The PDK used here is IHP SG13G2 with a modified .lib file: the timing, capacitance and power values were changed, while the .lef, .gds and wire RC files are unchanged. All results below are for the modified .lib, and differ from what the original PDK gives.

## src/rtl/uart_tx_arbiter.sv

```systemverilog
// Round-robin arbiter sharing one uart_tx among NREQ byte producers; frames are timed locally.
// Optional idle gap after each frame is enabled by defining UART_ARB_GAP_EN.
module uart_tx_arbiter #(
    parameter int unsigned NREQ         = 4,
    parameter int unsigned CLKS_PER_BIT = 5208,
    parameter int unsigned FRAME_BITS   = 11,
    parameter int unsigned GAP_BITS     = 2
) (
    input  logic                      clk,
    input  logic                      rst,
    input  logic [NREQ-1:0]           req_valid,
    input  logic [8*NREQ-1:0]         req_data,
    output logic [NREQ-1:0]           req_ready,
    output logic [7:0]                tx_data,
    output logic                      tx_send,
    output logic [$clog2(NREQ)-1:0]   grant_id,
    output logic                      busy
);

    localparam int unsigned IDW       = $clog2(NREQ);
    localparam int unsigned FRAME_CYC = FRAME_BITS * CLKS_PER_BIT;
    localparam int unsigned GAP_CYC   = GAP_BITS * CLKS_PER_BIT;
    localparam int unsigned CNTW      = $clog2(FRAME_CYC + GAP_CYC);

    typedef enum logic [1:0] {
        StIdle,
        StSend,
        StWait
`ifdef UART_ARB_GAP_EN
        , StGap
`endif
    } state_e;

    state_e          state_q;
    logic [CNTW-1:0] cnt_q;
    logic [IDW-1:0]  ptr_q;

    logic [IDW-1:0]  win;
    logic [IDW-1:0]  cand;
    logic            any_valid;

    // First valid requester after the pointer, wrapping modulo NREQ.
    always_comb begin
        win       = ptr_q;
        cand      = ptr_q;
        any_valid = 1'b0;
        for (int k = 1; k <= int'(NREQ); k++) begin
            cand = IDW'((int'(ptr_q) + k) % int'(NREQ));
            if (!any_valid && req_valid[cand]) begin
                win       = cand;
                any_valid = 1'b1;
            end
        end
    end

    always_ff @(posedge clk) begin
        if (rst) begin
            state_q   <= StIdle;
            cnt_q     <= '0;
            ptr_q     <= IDW'(NREQ - 1);
            req_ready <= '0;
            tx_data   <= '0;
            tx_send   <= 1'b0;
            grant_id  <= IDW'(NREQ - 1);
            busy      <= 1'b0;
        end else begin
            case (state_q)
                StIdle: begin
                    if (any_valid) begin
                        // Only the winner's byte is selected, so junk on other lanes never leaks.
                        tx_data   <= req_data[8*win +: 8];
                        grant_id  <= win;
                        ptr_q     <= win;
                        req_ready <= NREQ'(1) << win;
                        tx_send   <= 1'b1;
                        busy      <= 1'b1;
                        state_q   <= StSend;
                    end
                end
                StSend: begin
                    req_ready <= '0;
                    tx_send   <= 1'b0;
                    cnt_q     <= CNTW'(FRAME_CYC - 1);
                    state_q   <= StWait;
                end
                StWait: begin
                    if (cnt_q == '0) begin
`ifdef UART_ARB_GAP_EN
                        cnt_q   <= CNTW'(GAP_CYC - 1);
                        state_q <= StGap;
`else
                        busy    <= 1'b0;
                        state_q <= StIdle;
`endif
                    end else begin
                        cnt_q <= cnt_q - CNTW'(1);
                    end
                end
`ifdef UART_ARB_GAP_EN
                StGap: begin
                    if (cnt_q == '0) begin
                        busy    <= 1'b0;
                        state_q <= StIdle;
                    end else begin
                        cnt_q <= cnt_q - CNTW'(1);
                    end
                end
`endif
                default: state_q <= StIdle;
            endcase
        end
    end

endmodule

```

## config.mk

```make
export PLATFORM = ihp-sg13g2
export DESIGN_NAME = uart_tx_arbiter
export DESIGN_NICKNAME = d
export VERILOG_FILES = /design/src/rtl/uart_tx_arbiter.sv
export SDC_FILE = /design/constraint.sdc
export NUM_CORES = 1
export LEC_CHECK = 0
export ABC_AREA = 0
export BUFFER_PORTS_ARGS = -buffer_cell sg13g2_buf_2
export CORE_ASPECT_RATIO = 1.4
export CORE_UTILIZATION = 50
export DETAILED_ROUTE_END_ITERATION = 10
export LIB_FILES = /design/modified/sg13g2_stdcell_typ_1p20V_25C.lib
export PLACE_DENSITY = 0.75
export SYNTH_ARGS = -nofsm -noshare
export SYNTH_HDL_FRONTEND = slang
export SYNTH_SLANG_ARGS = --single-unit
```

## constraint.sdc

```tcl
create_clock -name clk -period 2.5 [get_ports clk]
set_input_delay 0.5 -clock clk [delete_from_list [all_inputs] [get_ports clk]]
set_output_delay 0.5 -clock clk [all_outputs]
set_load 0.05 [all_outputs]
```

## ihp-sg13g2_excerpts/config.mk

```make
# Some lines of ihp-sg13g2/config.mk
# The design's config.mk overrides what is set with ?=.
export DONT_USE_CELLS += \
sg13g2_lgcp_1 \
sg13g2_sighold \
sg13g2_slgcp_1 \
sg13g2_dfrbp_2
export IO_PLACER_V ?= Metal2
export IO_PLACER_H ?= Metal3
export CORE_MARGIN ?= 17.5
export PLACE_DENSITY ?= 0.65
export MIN_ROUTING_LAYER    ?= Metal2
export MAX_ROUTING_LAYER    ?= Metal5
```

## ihp-sg13g2_excerpts/tech.lef

```lef
# Some lines of ihp-sg13g2/lef/sg13g2_tech.lef
LAYER Metal1
  TYPE ROUTING ;
  DIRECTION HORIZONTAL ;
  PITCH 0.42 ;
  WIDTH 0.16 ;
END Metal1
LAYER Metal2
  TYPE ROUTING ;
  DIRECTION VERTICAL ;
  PITCH 0.48 ;
  WIDTH 0.20 ;
END Metal2
LAYER Metal3
  TYPE ROUTING ;
  DIRECTION HORIZONTAL ;
  PITCH 0.42 ;
  WIDTH 0.20 ;
END Metal3
LAYER Metal4
  TYPE ROUTING ;
  DIRECTION VERTICAL ;
  PITCH 0.48 ;
  WIDTH 0.20 ;
END Metal4
LAYER Metal5
  TYPE ROUTING ;
  DIRECTION HORIZONTAL ;
  PITCH 0.42 ;
  WIDTH 0.20 ;
END Metal5
# Some lines of ihp-sg13g2/lef/sg13g2_stdcell.lef
SITE CoreSite
  CLASS CORE ;
  SIZE 0.48 BY 3.78 ;
END CoreSite
```

## ihp-sg13g2_excerpts/setRC.tcl

```tcl
# Some lines of ihp-sg13g2/setRC.tcl
# kohm/um and pF/um, for estimates until the routed wires are extracted.
set_layer_rc -layer Metal2 -resistance 2.53519E-03 -capacitance 1.69121E-04
set_layer_rc -layer Metal3 -resistance 1.54329E-03 -capacitance 1.82832E-04
set_layer_rc -layer Metal4 -resistance 6.31424E-04 -capacitance 1.66454E-04
set_layer_rc -layer Metal5 -resistance 6.84051E-04 -capacitance 8.57431E-05
set_wire_rc -signal -resistance 2.07259E-03 -capacitance 1.73072E-04
set_wire_rc -clock -resistance 2.48603E-03 -capacitance 1.44812E-04
```

## ihp-sg13g2_excerpts/modified/cells.lib

```liberty
/* modified .lib (not the original values) */
/* Excerpt of the modified library that the flow read. It holds, for a selection of cell families,
   the type with the most total area after synthesis of run 1. Some cells of the worst setup path
   after synthesis of run 1 are included. Delay tables are given for some arcs of that path, cut to
   the rows and columns near its slews and loads. Where several tables fit an arc's edges, the
   slowest sets its delay; tables that set no delay on this path are left out. Further tables are
   examples, with their first few index points only. Everything else is left out. */
/* /design/modified/sg13g2_stdcell_typ_1p20V_25C.lib (modified) */
library (sg13g2_stdcell_typ_1p20V_25C) {
  delay_model : table_lookup;
  capacitive_load_unit (1,pf);
  leakage_power_unit : "1pW";
  time_unit : "1ns";
  voltage_unit : "1V";
  input_threshold_pct_fall : 50;
  input_threshold_pct_rise : 50;
  nom_voltage : 1.2;
  output_threshold_pct_fall : 50;
  output_threshold_pct_rise : 50;
  slew_lower_threshold_pct_fall : 20;
  slew_lower_threshold_pct_rise : 20;
  slew_upper_threshold_pct_fall : 80;
  slew_upper_threshold_pct_rise : 80;
  power_lut_template (POWER_7x7ds1) {
    variable_1 : input_transition_time;
    variable_2 : total_output_net_capacitance;
  }
  lu_table_template (TIMING_DELAY_7x7ds1) {
    variable_1 : input_net_transition;
    variable_2 : total_output_net_capacitance;
  }
  power_lut_template (passive_POWER_7x1ds1) {
    variable_1 : input_transition_time;
  }
  cell (sg13g2_a21oi_1) {
    area : 9.072;
    cell_leakage_power : 52.6594;
    pin (Y) {
      direction : "output";
      function : "!((A1*A2)+B1)";
      max_capacitance : 0.3;
    }
    pin (A1) {
      direction : "input";
      capacitance : 0.00283308;
    }
    pin (A2) {
      direction : "input";
      capacitance : 0.00286652;
    }
    pin (B1) {
      direction : "input";
      capacitance : 0.00270559;
    }
  }
  cell (sg13g2_a221oi_1) {
    area : 14.5152;
    pin (Y) {
      direction : "output";
      function : "!((A1*A2)+(B1*B2)+C1)";
      max_capacitance : 0.3;
      timing () {
        related_pin : "A2";
        timing_sense : negative_unate;
        timing_type : combinational;
        when : "(A1 * B1 * !B2 * !C1)";
        cell_rise (TIMING_DELAY_7x7ds1) {
          index_1 ("0.0186, 0.0966");
          index_2 ("0.001, 0.0234, 0.039");
          values ( \
            "0.120993, 0.324645, 0.464619", \
            "0.151866, 0.356799, 0.496985" \
          );
        }
      }
    }
    pin (A1) {
      direction : "input";
      capacitance : 0.00278856;
    }
    pin (A2) {
      direction : "input";
      capacitance : 0.00282232;
    }
    pin (B1) {
      direction : "input";
      capacitance : 0.00274906;
    }
    pin (B2) {
      direction : "input";
      capacitance : 0.00283935;
    }
    pin (C1) {
      direction : "input";
      capacitance : 0.00268455;
    }
  }
  cell (sg13g2_and2_1) {
    area : 9.072;
    cell_leakage_power : 88.0704;
    pin (X) {
      direction : "output";
      function : "(A*B)";
      max_capacitance : 0.3;
      timing () {
        related_pin : "A";
        timing_sense : positive_unate;
        timing_type : combinational;
        cell_rise (TIMING_DELAY_7x7ds1) {
          index_1 ("0.0186, 0.0966, 0.174");
          index_2 ("0.001, 0.0234");
          values ( \
            "0.101435, 0.206675", \
            "0.150685, 0.257415", \
            "0.183005, 0.290998" \
          );
        }
      }
    }
    pin (A) {
      direction : "input";
      capacitance : 0.00244086;
    }
    pin (B) {
      direction : "input";
      capacitance : 0.00243468;
    }
  }
  cell (sg13g2_buf_1) {
    area : 7.2576;
    cell_leakage_power : 84.9441;
    pin (X) {
      direction : "output";
      function : "A";
      max_capacitance : 0.3;
      timing () {
        related_pin : "A";
        timing_sense : positive_unate;
        timing_type : combinational;
        cell_rise (TIMING_DELAY_7x7ds1) {
          index_1 ("0.0966, 0.174");
          index_2 ("0.001, 0.0234, 0.039");
          values ( \
            "0.0829743, 0.149228, 0.192875", \
            "0.103788, 0.170779, 0.214343" \
          );
        }
      }
    }
    pin (A) {
      direction : "input";
      capacitance : 0.00235393;
    }
  }
  cell (sg13g2_dfrbpq_1) {
    area : 48.9888;
    cell_leakage_power : 219.522;
    pin (Q) {
      direction : "output";
      function : "IQ";
      max_capacitance : 0.3;
      timing () {
        related_pin : "CLK";
        timing_sense : non_unate;
        timing_type : rising_edge;
        cell_rise (TIMING_DELAY_7x7ds1) {
          index_1 ("0.0186, 0.0966");
          index_2 ("0.001, 0.0234, 0.039");
          values ( \
            "0.168817, 0.23928, 0.286062", \
            "0.209394, 0.280478, 0.327385" \
          );
        }
      }
    }
    pin (CLK) {
      direction : "input";
      capacitance : 0.00221574;
      internal_power () {
        rise_power (passive_POWER_7x1ds1) {
          index_1 ("0.0186, 0.0966");
          values ( \
            "0.00950025, 0.00916803" \
          );
        }
      }
    }
    pin (D) {
      direction : "input";
      capacitance : 0.0011357;
    }
    pin (RESET_B) {
      direction : "input";
      capacitance : 0.00406933;
    }
    ff (IQ,IQN) {
      clear : "RESET_B'";
      clocked_on : "CLK";
      next_state : "D";
    }
  }
  cell (sg13g2_inv_1) {
    area : 5.4432;
    cell_leakage_power : 32.1316;
    pin (Y) {
      direction : "output";
      function : "!(A)";
      max_capacitance : 0.3;
      timing () {
        related_pin : "A";
        timing_sense : negative_unate;
        timing_type : combinational;
        cell_rise (TIMING_DELAY_7x7ds1) {
          index_1 ("0.0186, 0.0966");
          index_2 ("0.001, 0.0234");
          values ( \
            "0.0335205, 0.138382", \
            "0.0649284, 0.207628" \
          );
        }
      }
      internal_power () {
        related_pin : "A";
        rise_power (POWER_7x7ds1) {
          index_1 ("0.0186, 0.0966, 0.174");
          index_2 ("0.001, 0.0234");
          values ( \
            "0.00106286, 0.00136677", \
            "0.00106254, 0.0011976", \
            "0.00119098, 0.0011586" \
          );
        }
      }
    }
    pin (A) {
      direction : "input";
      capacitance : 0.00286745;
    }
  }
  cell (sg13g2_mux2_1) {
    area : 18.144;
    cell_leakage_power : 120.706;
    pin (X) {
      direction : "output";
      function : "(!S*A0)+(S*A1)";
      max_capacitance : 0.3;
      timing () {
        related_pin : "S";
        timing_sense : negative_unate;
        timing_type : combinational;
        when : "(A0 * !A1)";
        cell_fall (TIMING_DELAY_7x7ds1) {
          index_1 ("0.0186, 0.0966, 0.174, 0.3294");
          index_2 ("0.001, 0.0234");
          values ( \
            "0.214841, 0.31726", \
            "0.266588, 0.368895", \
            "0.299562, 0.401687", \
            "0.346862, 0.449133" \
          );
        }
      }
      internal_power () {
        related_pin : "S";
        rise_power (POWER_7x7ds1) {
          index_1 ("0.0186, 0.0966");
          index_2 ("0.001, 0.0234");
          values ( \
            "0.00580913, 0.00605272", \
            "0.00575068, 0.00598191" \
          );
        }
      }
    }
    pin (A0) {
      direction : "input";
      capacitance : 0.00189077;
    }
    pin (A1) {
      direction : "input";
      capacitance : 0.00196153;
    }
    pin (S) {
      direction : "input";
      capacitance : 0.00343421;
    }
  }
  cell (sg13g2_nand2_1) {
    area : 7.2576;
    cell_leakage_power : 60.9342;
    pin (Y) {
      direction : "output";
      function : "!(A*B)";
      max_capacitance : 0.3;
    }
    pin (A) {
      direction : "input";
      capacitance : 0.00291479;
    }
    pin (B) {
      direction : "input";
      capacitance : 0.0030079;
    }
  }
  cell (sg13g2_nand2b_1) {
    area : 9.072;
    pin (Y) {
      direction : "output";
      function : "!(!A_N*B)";
      max_capacitance : 0.3;
      timing () {
        related_pin : "A_N";
        timing_sense : positive_unate;
        timing_type : combinational;
        cell_rise (TIMING_DELAY_7x7ds1) {
          index_1 ("0.0186, 0.0966");
          index_2 ("0.001, 0.0234");
          values ( \
            "0.0942827, 0.212789", \
            "0.154648, 0.274188" \
          );
        }
      }
    }
    pin (A_N) {
      direction : "input";
      capacitance : 0.0022646;
    }
    pin (B) {
      direction : "input";
      capacitance : 0.00305562;
    }
  }
  cell (sg13g2_nor2_1) {
    area : 7.2576;
    cell_leakage_power : 42.291;
    pin (Y) {
      direction : "output";
      function : "!(A+B)";
      max_capacitance : 0.3;
    }
    pin (A) {
      direction : "input";
      capacitance : 0.0022197;
    }
    pin (B) {
      direction : "input";
      capacitance : 0.00213091;
    }
  }
  cell (sg13g2_nor3_1) {
    area : 9.072;
    pin (Y) {
      direction : "output";
      function : "!(A+B+C)";
      max_capacitance : 0.3;
      timing () {
        related_pin : "A";
        timing_sense : negative_unate;
        timing_type : combinational;
        cell_rise (TIMING_DELAY_7x7ds1) {
          index_1 ("0.0186, 0.0966, 0.174");
          index_2 ("0.001, 0.0234, 0.039");
          values ( \
            "0.0997966, 0.358283, 0.535785", \
            "0.133042, 0.393879, 0.571938", \
            "0.153232, 0.422088, 0.600425" \
          );
        }
      }
    }
    pin (A) {
      direction : "input";
      capacitance : 0.00219802;
    }
    pin (B) {
      direction : "input";
      capacitance : 0.00220625;
    }
    pin (C) {
      direction : "input";
      capacitance : 0.00211609;
    }
  }
  cell (sg13g2_o21ai_1) {
    area : 9.072;
    cell_leakage_power : 92.4472;
    pin (Y) {
      direction : "output";
      function : "!((A1+A2)*B1)";
      max_capacitance : 0.3;
      timing () {
        related_pin : "A1";
        timing_sense : negative_unate;
        timing_type : combinational;
        cell_rise (TIMING_DELAY_7x7ds1) {
          index_1 ("0.0186, 0.0966");
          index_2 ("0.001, 0.0234");
          values ( \
            "0.062831, 0.210209", \
            "0.0896274, 0.24067" \
          );
        }
      }
    }
    pin (A1) {
      direction : "input";
      capacitance : 0.0023938;
    }
    pin (A2) {
      direction : "input";
      capacitance : 0.00237183;
    }
    pin (B1) {
      direction : "input";
      capacitance : 0.00227884;
    }
  }
  cell (sg13g2_or4_1) {
    area : 14.5152;
    cell_leakage_power : 83.153;
    pin (X) {
      direction : "output";
      function : "(A+B+C+D)";
      max_capacitance : 0.3;
      timing () {
        related_pin : "A";
        timing_sense : positive_unate;
        timing_type : combinational;
        cell_rise (TIMING_DELAY_7x7ds1) {
          index_1 ("0.0186, 0.0966, 0.174");
          index_2 ("0.001, 0.0234");
          values ( \
            "0.10065, 0.204415", \
            "0.164839, 0.268376", \
            "0.209195, 0.314572" \
          );
        }
      }
    }
    pin (A) {
      direction : "input";
      capacitance : 0.0020444;
    }
    pin (B) {
      direction : "input";
      capacitance : 0.00197275;
    }
    pin (C) {
      direction : "input";
      capacitance : 0.00194687;
    }
    pin (D) {
      direction : "input";
      capacitance : 0.00188201;
    }
  }
  cell (sg13g2_tiehi) {
    area : 7.2576;
    cell_leakage_power : 34.8397;
    pin (L_HI) {
      direction : "output";
      function : "1";
    }
  }
  cell (sg13g2_xor2_1) {
    area : 14.5152;
    cell_leakage_power : 105.346;
    pin (X) {
      direction : "output";
      function : "(A^B)";
      max_capacitance : 0.3;
      timing () {
        related_pin : "A";
        timing_sense : non_unate;
        timing_type : combinational;
        cell_rise (TIMING_DELAY_7x7ds1) {
          index_1 ("0.0186, 0.0966");
          index_2 ("0.001, 0.0234");
          values ( \
            "0.0599007, 0.19448", \
            "0.0890864, 0.228242" \
          );
        }
      }
    }
    pin (A) {
      direction : "input";
      capacitance : 0.00390678;
    }
    pin (B) {
      direction : "input";
      capacitance : 0.00349221;
    }
  }
}
```

# results with the modified .lib
# --- Cells and area after synthesis of run 1, for the excerpt's cell types ---
synth_cell_usage:
  columns: ["lib_cell", "count", "total_area_um2"]
  rows:
  - ["dfrbpq_1", 35, 1714.6]
  - ["mux2_1", 17, 308.4]
  - ["inv_1", 42, 228.6]
  - ["a21oi_1", 24, 217.7]
  - ["o21ai_1", 24, 217.7]
  - ["a221oi_1", 14, 203.2]
  - ["nor2_1", 26, 188.7]
  - ["nand2_1", 22, 159.7]
  - ["nor3_1", 10, 90.7]
  - ["nand2b_1", 8, 72.6]
  - ["buf_1", 9, 65.3]
  - ["and2_1", 5, 45.4]
  - ["or4_1", 2, 29.0]
  - ["xor2_1", 1, 14.5]
  - ["tiehi", 1, 7.3]
  - ["types not in the excerpt (11)", 25, 284.8]
  - ["all cells", 265, 3848.3]

# --- Cell delays on the worst setup path before layout of run 1 ---
# Ideal clock, no wire load.
synth_path_start:
  path_type: "input -> register"
  input_arrival_ns: 0.5000
synth_arcs:
  columns: ["lib_cell", "pins", "edge_in_out", "in_slew_ns", "fanout", "load_pF", "arc_delay_ns", "t_out_ns"]
  rows:
  - ["nand2b_1", "A_N to Y", "rise to rise", 0.0000, 1, 0.0028, 0.0894, 0.5894]
  - ["a21oi_1", "A1 to Y", "rise to fall", 0.1098, 1, 0.0022, 0.0794, 0.6688]
  - ["nor3_1", "A to Y", "fall to rise", 0.0511, 2, 0.0048, 0.1573, 0.8261]
  - ["buf_1", "A to X", "rise to rise", 0.1380, 10, 0.0347, 0.1922, 1.0183]
  - ["mux2_1", "S to X", "rise to fall", 0.1496, 1, 0.0028, 0.2973, 1.3156]
  - ["a221oi_1", "A2 to Y", "fall to rise", 0.0535, 1, 0.0011, 0.1360, 1.4516]
synth_path_end:
  arrival_ns: 1.4516
  required_ns: 2.3509
  setup_slack_ns: 0.8993

# results with the modified .lib
==> impl_metrics.toml, run 1 <==
[worst_setup_path]
cp-start-kind = "input port"
startpoint = "req_valid[2]"
slowest_stage = "nor3_1"
worstPathMaxFanout = 7
critPathMostFrequentCell = "buf_2"
worstPathRequired_ps = 2560
path_cells = "buf_2 -> nand2b_1 -> a21oi_1 -> nor3_1 -> buf_2 -> mux2_1 -> a221oi_1"
critPathMaxStageDelay_ps = 410
critical_path_class = "input port to flip-flop"
r2r-start = "cnt_q[0]"
end_kind = "flip-flop"
critical_path_arrival_ps = 1860

[place]
gp_congestion = 0.5411
dp_hpwl_um = 6310
dp.cells = 359
numPortBuffers = 53

[finish]
synthToLayoutAreaGrowth_pct = 24.61
final_util = 0.6398
nets = 408
n_antenna_cell = 0
stdcell_count = 373
drive_gt1_frac = 0.1716

[clock_tree]
postCtsResizedCells = 0
clk_latency_ps = 220
cts_hold_buffers = 0
cts.sinks = 35
cts_buffer_depth = 2
cts_setup_buffers = 0
cts_tree = "done"
path_clk_slew_ps = 40
numCtsBuffers = 9
cts_htree_levels = 3
clockRootBuffer = "buf_4"

[floorplan]
die_h_um = 138.8
tap_cells = 0
dieArea_um2 = 15150
num_io_pins = 54
start_util = 0.5134
num_rows = 27
die-width_um = 109.1
coreArea_um2 = 7495

[power_and_ir_drop]
p_comb_frac = 0.277
pwr-share-clk = 0.164
p_int_uw = 995.7
p_sw_frac = 0.2961
p_total_uw = 1415
p_switching_uw = 419.0
peakVddDrop_mv = 2.254
power_leakage_uw = 0.1123
seq_power_share = 0.559
power_density_nw_per_um2 = 295.0

[drt]
drt-total-wl_um = 7729
route.metal4.wl_um = 420
num_vias = 2113
wire_per_inst_um = 20.72
drtIter0Drc = 111
postRouteAntennaNets = 0
route.metal3.wl_um = 3086
dr.pass1.iters = 4
drc = 0
via_per_inst = 5.665
metal2_length_um = 4223

[global_routing]
grt_pass1_wl_um = 12410
antenna_found_initial = 0
grt_usage = 0.07381
grt_max_degree = 9
grt_pass1_vias = 1995
grt_overflow_total = 0

[timing]
drv_slew = 0
relSlewSlack = 0.7914
tightest_slew_ps = 523.2
period_needed_ps = 1802
timing.fmax_mhz = 555.0
drv_fanout = 0
finalHoldViolations = 0
fin_crit_sh = 0.7207
fin_tns_setup_ps = 0
finalSetupViolCount = 0
fin_skew_ps = 5.397
grt_setup_unrepaired = "false"

[synthesis]
ys_ff_latch = 35
netlist_instances = 265
ys_seq_area_frac = 0.4455
synth_cell_types = 26
syn_area_um2 = 3848
yosysWarnings = 1
avgSynthCellArea_um2 = 14.52

[worst_hold_path]
worstHoldStart = "busy"
min_path_type = "flip-flop to flip-flop"

[flow_run]
cap_viol_max_count = 0

[outcome]
outcome = "complete, no violations"
-- worst paths after layout --
path                      to  slack [ps]  cells past startpoint
setup reg to reg    cnt_q[9]         700                      4
hold / removal          busy         320                      2
hold reg to reg         busy         320                      2
setup / recovery  tx_data[3]         700                      7
-- layer usage --
layer | vias to the layer above | GRT usage | part of all wire
Metal1 | 1119 | - | -
Metal2 | 920 | 0.2115 | 0.55
Metal3 | 74 | 0.09930 | 0.40
Metal4 | 0 | 0 | 0.054
Metal5 | - | 0 | 0
-- through the flow --
step	area (um^2)	setup slack [ps]	hold WS, ps
2_1_floorplan	4095	899.3	320.5
3_3_place_gp	4629	531.7	306.5
3_5_place_dp	4629	445.5	312.0
4_1_cts	4795	683.7	323.2
5_1_grt	4795	538.4	346.1
6_report	4795	698.3	319.8
-- kinds of logic after synthesis --
| family | share of synthesized area |
|---|---|
| flip-flops | 0.4455 |
| other | 0.001886 |
| AND/OR/NAND/NOR | 0.2136 |
| multiplexers | 0.08015 |
| XOR/XNOR | 0.003772 |
| AO/OA/AOI/OAI | 0.1787 |
| buffers and inverters | 0.07638 |
-- synthesized netlist by cell type --
library cell | number | area [um^2]
nor4_2 | 1 | 21.77
inv_1 | 42 | 228.6
nand2b_1 | 8 | 72.58
nor4_1 | 9 | 97.98
nor2b_1 | 2 | 18.14
or2_1 | 2 | 18.14
a221oi_1 | 14 | 203.2
nand3_1 | 2 | 18.14
tiehi | 1 | 7.258
o21ai_1 | 24 | 217.7
dfrbpq_1 | 35 | 1715
or4_1 | 2 | 29.03
nor3_1 | 10 | 90.72
and2_1 | 5 | 45.36
buf_1 | 9 | 65.32
a22oi_1 | 1 | 10.85
nor2_1 | 26 | 188.7
nand2_1 | 22 | 159.7
a21o_1 | 3 | 38.10
or3_1 | 1 | 12.70
xor2_1 | 1 | 14.52
nand4_1 | 2 | 21.77
a21oi_1 | 24 | 217.7
and3_1 | 1 | 12.70
and4_1 | 1 | 14.52
mux2_1 | 17 | 308.4
-- power by group through the flow --
stage | Clock [uW] | Sequential, uW | Combinational, uW
after floorplan | 0 | 853 | 210
after global placement | 0 | 795 | 383
after detailed placement | 0 | 798 | 391
after CTS | 243 | 791 | 392
after global routing | 270 | 799 | 437
final | 232 | 790 | 392
-- sequential cells by signal (all words and copies together), names as in the netlist --
register / flops
busy: 1
ptr_q: 2
state_q: 2
cnt_q: 17
tx_send: 1
tx_data: 8
req_ready: 4
-- placed cells by master, fill, tap and decap left out --
cell / count
nor2_1: 26
xor2_1: 1
nand3_1: 2
and3_1: 1
buf_4: 9
nor4_2: 1
or2_1: 2
and4_1: 1
buf_2: 54
dfrbpq_1: 35
a22oi_1: 1
inv_1: 42
tiehi: 35
nor3_1: 10
nor4_1: 9
nand2b_1: 8
mux2_1: 17
a21o_1: 3
a221oi_1: 14
nand4_1: 2
and2_1: 5
or4_1: 2
o21ai_1: 24
nand2_1: 22
buf_1: 20
nor2b_1: 2
or3_1: 1
a21oi_1: 24
-- critical path, delay by kind of cell --
family                 cells  cell delay [ps]
AOI/OAI and AO/OA          2              250
buffers and inverters      2              290
muxes                      1              270
and+or+nand+nor            2              540
-- cell type report --
type                    instances  area, um^2
fillers                       405        2700
flip-flops and latches         35        1715
clock buffers                  14       166.9
inverters                      42       228.6
repair buffers                 69       598.8
multi-input cells             178        1833
tie cells                      35       254.0
Note: power is estimated with default switching activity, not from simulation.
==> run 2, diff against run 1 <==
--- a/config.mk
+++ b/config.mk
@@ -11,7 +11,7 @@
 export CORE_UTILIZATION = 50
 export DETAILED_ROUTE_END_ITERATION = 10
 export LIB_FILES = /design/modified/sg13g2_stdcell_typ_1p20V_25C.lib
-export PLACE_DENSITY = 0.75
+export PLACE_DENSITY = 0.78
 export SYNTH_ARGS = -nofsm -noshare
 export SYNTH_HDL_FRONTEND = slang
 export SYNTH_SLANG_ARGS = --single-unit
==> constraint.sdc (replaced) <==
create_clock -name clk -period 1.5 [get_ports clk]
set_input_delay 0.3 -clock clk [delete_from_list [all_inputs] [get_ports clk]]
set_output_delay 0.3 -clock clk [all_outputs]
set_load 0.05 [all_outputs]
# results with the modified .lib
==> impl_metrics.toml, run 2 (synthesis results as in run 1) <==
[outcome]
outcome = "complete, no violations"

[finish]
final_util = 0.6984
largest_reg_flops = 17
ff_latch_area_um2 = 1722
multiInputGateArea_um2 = 1912
largest_register = "cnt_q"
drive_gt1_frac = 0.2101
n_antenna_cell = 0
stdcell_count = 414
mostFrequentLayoutCells = "buf_2 (58), buf_1 (53), inv_1 (42)"
final_common_cell = "buf_2"
reg_top3 = "cnt_q x17, tx_data x8, req_ready x4"
synthToLayoutAreaGrowth_pct = 36.02
nFillCells = 384
nets = 447

[worst_setup_path]
worstPathRequired_ps = 1560
cpLargestDelayFamily = "simple AND/OR/NAND/NOR gates"
critPathMaxStageDelay_ps = 240
critical_path_arrival_ps = 1500
critical_path_class = "flip-flop to flip-flop"
path_cells = "nand2b_1 -> a21oi_1 -> nor3_2 -> buf_4 -> buf_8 -> mux2_1 -> a221oi_1"
critical_path_buf_inv_count = 2
end_kind = "flip-flop"
worstPathMaxFanout = 8
cp-start-kind = "flip-flop"
slowest_stage = "dfrbpq_2"

[timing]
fin_tns_setup_ps = 0
drv_slew = 0
relSlewSlack = 0.8818
fin_skew_ps = 4.026
finalSetupViolCount = 0
grt_setup_unrepaired = "true"
period_needed_ps = 1436
finalHoldViolations = 0
tightest_slew_ps = 296.4
fin_crit_sh = 0.9572
timing.fmax_mhz = 696.5
drv_fanout = 0

[drt]
wire_per_inst_um = 19.93
drtIter0Drc = 152
num_vias = 2260
drt-total-wl_um = 8251
drc = 0
postRouteAntennaNets = 0
via_per_inst = 5.459
dr.pass1.iters = 4

[power_and_ir_drop]
p_switching_uw = 736.4
power_leakage_uw = 0.1001
p_int_uw = 1739
p_comb_frac = 0.314
pwr-share-clk = 0.161
seq_power_share = 0.525
p_sw_frac = 0.2975
power_density_nw_per_um2 = 472.9
peakVddDrop_mv = 3.538

[worst_hold_path]
min_path_type = "input port to flip-flop"

[global_routing]
grt_max_degree = 9
grt_usage = 0.07658
grt_pass1_wl_um = 12850
antenna_found_initial = 0
grt_pass1_vias = 2153
grt_overflow_total = 0

[flow_run]
cap_viol_max_count = 0

[clock_tree]
clk_latency_ps = 220
clockRootBuffer = "buf_4"
cts.sinks = 35
cts_tree = "done"
path_clk_slew_ps = 40
numCtsBuffers = 9
cts_htree_levels = 3
cts_buffer_depth = 2

[place]
numPortBuffers = 53
dp.cells = 394
dp_hpwl_um = 6743
gp_congestion = 0.5631

[floorplan]
num_rows = 27
start_util = 0.5134
num_io_pins = 54
dieArea_um2 = 15150
coreArea_um2 = 7495
die_h_um = 138.8
tap_cells = 0
die-width_um = 109.1
run 2: area by class of cell:
cell class                      count  area share
Clock buffer                       16     0.03466
Inverter                           42     0.04367
Multi-Input combinational cell    178      0.3653
Sequential cell                    35      0.3289
Tie cell                           35     0.04853
Timing Repair Buffer              108      0.1789
run 2: per-stage QoR:
stage                     total power [uW]  setup slack (ps)  hold slack [ps]  instance area (um^2)
after global routing                  2632            -42.70            280.9                  5235
after floorplan                       1780            -39.81            328.0                  4128
after global placement                2028           -0.6274            317.6                  4950
after detailed placement              2049            -84.80            319.0                  4950
final                                 2475             64.21            286.5                  5235
after CTS                             2462             13.52            277.3                  5131
run 2: power by group through the flow:
stage | sequential [uW] | combinational, uW | clock (uW)
CTS | 1300 | 744 | 419
finish | 1300 | 777 | 399
global route | 1310 | 860 | 461
global placement | 1310 | 722 | 0
floorplan | 1420 | 355 | 0
detailed placement | 1310 | 739 | 0
run 2: routing by layer:
layer | up-vias | global-route usage | wire (um)
Metal1 | 1198 | - | -
Metal2 | 984 | 0.2179 | 4580
Metal3 | 75 | 0.1042 | 3150
Metal4 | 3 | 0 | 482
Metal5 | - | 0 | 37
run 2: path summary, 6_finish.rpt:
check                      end  slack (ps)    startpoint  cells past startpoint
hold / removal      state_q[0]         290           rst                      2
setup / recovery    tx_data[7]          60      ptr_q[1]                      7
setup reg to reg    tx_data[7]          60      ptr_q[1]                      7
hold reg to reg   req_ready[1]         330  req_ready[1]                      2
run 2: worst register-to-register path: cells and delay by family (launching register included):
family | cells | stage delay, ps
DFF | 1 | 240
and+or+nand+nor | 2 | 300
buffers and inverters | 2 | 250
muxes | 1 | 240
AOI/OAI and AO/OA | 2 | 250
run 2: repair_timing:
action / in CTS / in global routing
setup buffers: 0 / 4
resized for setup: 0 / 14
setup endpoints to repair: 0 / 20
endpoints found under the hold margin: 0 / 0
hold buffers: 0 / 0
==> run 3, diff against run 2 <==
--- a/config.mk
+++ b/config.mk
@@ -7,11 +7,13 @@
 export LEC_CHECK = 0
 export ABC_AREA = 0
 export BUFFER_PORTS_ARGS = -buffer_cell sg13g2_buf_2
+export CELL_PAD_IN_SITES_DETAIL_PLACEMENT = 0
+export CELL_PAD_IN_SITES_GLOBAL_PLACEMENT = 2
 export CORE_ASPECT_RATIO = 1.4
-export CORE_UTILIZATION = 50
+export CORE_UTILIZATION = 34
 export DETAILED_ROUTE_END_ITERATION = 10
 export LIB_FILES = /design/modified/sg13g2_stdcell_typ_1p20V_25C.lib
-export PLACE_DENSITY = 0.78
+export PLACE_DENSITY_LB_ADDON = 0.1
 export SYNTH_ARGS = -nofsm -noshare
 export SYNTH_HDL_FRONTEND = slang
 export SYNTH_SLANG_ARGS = --single-unit
==> constraint.sdc (replaced) <==
create_clock -name clk -period 1.65 [get_ports clk]
set_input_delay 0.33 -clock clk [delete_from_list [all_inputs] [get_ports clk]]
set_output_delay 0.33 -clock clk [all_outputs]
set_load 0.05 [all_outputs]
# results with the modified .lib
==> impl_metrics.toml, run 3 (synthesis results as in run 1) <==
[outcome]
outcome = "complete, no violations"

[clock_tree]
cts_tree = "done"
cts_hold_buffers = 0
cts.sinks = 35
cts_htree_levels = 3
numCtsBuffers = 9
clk_latency_ps = 230
cts_buffer_depth = 2
path_clk_slew_ps = 40
clockRootBuffer = "buf_4"

[finish]
stdcell_count = 411
n_antenna_cell = 0
drive_gt1_frac = 0.1873
mostFrequentLayoutCells = "buf_2 (61), buf_1 (51), inv_1 (42)"
largest_register = "cnt_q"
final_common_cell = "buf_2"
synthToLayoutAreaGrowth_pct = 32.91
largest_reg_flops = 17
final_util = 0.4736
reg_top3 = "cnt_q x17, tx_data x8, req_ready x4"
nets = 446

[timing]
timing.fmax_mhz = 652.7
grt_setup_unrepaired = "false"
finalSetupViolCount = 0
drv_fanout = 0
relSlewSlack = 0.8698
period_needed_ps = 1532
tightest_slew_ps = 326.4
fin_skew_ps = 4.470
finalHoldViolations = 0
drv_slew = 0
fin_crit_sh = 0.9285

[worst_setup_path]
cpLargestDelayFamily = "simple AND/OR/NAND/NOR gates"
worstPathMaxFanout = 3
critical_path_buf_inv_count = 5
worstPathRequired_ps = 1750
critical_path_arrival_ps = 1630
critPathMaxStageDelay_ps = 260
slowest_stage = "and4_1"
r2r-start = "cnt_q[11]"
cp-start-kind = "flip-flop"
path_cells = "nor4_2 -> buf_2 -> and4_1 -> buf_1 -> buf_1 -> nor4_1 -> buf_2 -> nand2_1 -> buf_1 -> a21oi_1"
critPathMostFrequentCell = "buf_1"
critical_path_class = "flip-flop to flip-flop"
end_kind = "flip-flop"
startpoint = "cnt_q[11]"

[worst_hold_path]
min_path_type = "input port to flip-flop"
worstHoldStart = "rst"

[floorplan]
die_h_um = 160.9
tap_cells = 0
num_io_pins = 54
die-width_um = 124.9
num_rows = 32
start_util = 0.3564
coreArea_um2 = 10800
dieArea_um2 = 20100

[drt]
via_per_inst = 5.175
drc = 0
wire_per_inst_um = 20.44
num_vias = 2127
dr.pass1.iters = 4
drtIter0Drc = 88
postRouteAntennaNets = 0
drt-total-wl_um = 8399

[global_routing]
grt_pass1_vias = 2267
grt_overflow_total = 0
grt_usage = 0.06124
grt_max_degree = 9
antenna_found_initial = 0
grt_pass1_wl_um = 13620

[power_and_ir_drop]
peakVddDrop_mv = 3.400
power_leakage_uw = 0.2190
power_density_nw_per_um2 = 435.2

[place]
numPortBuffers = 53
dp_hpwl_um = 6757
dp.cells = 392
gp_congestion = 0.5207

[flow_run]
cap_viol_max_count = 0
run 3: changes by cell type in the layout (fill, tap and decap cells not counted), moves of 3 or more:
cell / change
buf_2: +3
dfrbpq_2: -3
dfrbpq_1: +3
nor3_1: +4
nor3_2: -4
run 3: repair_timing:
item / in CTS / in global routing
setup buffers: 2 / 3
resized for setup: 1 / 5
pin swaps: 1 / 3
cloned: 0 / 0
endpoints found under the setup margin: 2 / 8
run 3: per-stage QoR:
stage / power, uW / worst slack, ps / area (um^2) / hold WS [ps] / TNS [ps]
2_1_floorplan: 1611 / 60.56 / 4095 / 320.5 / 0
3_3_place_gp: 1857 / -140.5 / 4879 / 318.7 / -276.7
3_5_place_dp: 1855 / -151.9 / 4879 / 320.1 / -286.0
4_1_cts: 2228 / 19.62 / 5071 / 308.2 / 0
5_1_grt: 2373 / 16.94 / 5115 / 275.1 / 0
6_report: 2226 / 117.9 / 5115 / 292.5 / 0
run 3: final cells by class:
type / count / area [um^2]
tie cells: 35 / 254.0
clock buffers: 14 / 166.9
multi-input cells: 178 / 1862
inverters: 42 / 228.6
repair buffers: 107 / 887.2
flip-flops and latches: 35 / 1716
fillers: 710 / 5685
run 3: per-layer routing:
layer   track usage  routed length (um)  vias to the layer above
Metal4            0                 131                        0
Metal2       0.1666                4908                      909
Metal3      0.08806                3360                       22
Metal1            -                   -                     1196
Metal5            0                   0                        -
run 3: final timing paths:
path | to | slack, ps | cells after the start
max | cnt_q[8] | 120 | 10
min | state_q[0] | 290 | 2
max reg2reg | cnt_q[8] | 120 | 10
min reg2reg | busy | 330 | 2
run 3: report_power, final:
part	internal (uW)	switching [uW]	total (uW)
clock network	172	192	365
registers	1130	49.4	1180
logic	246	436	683
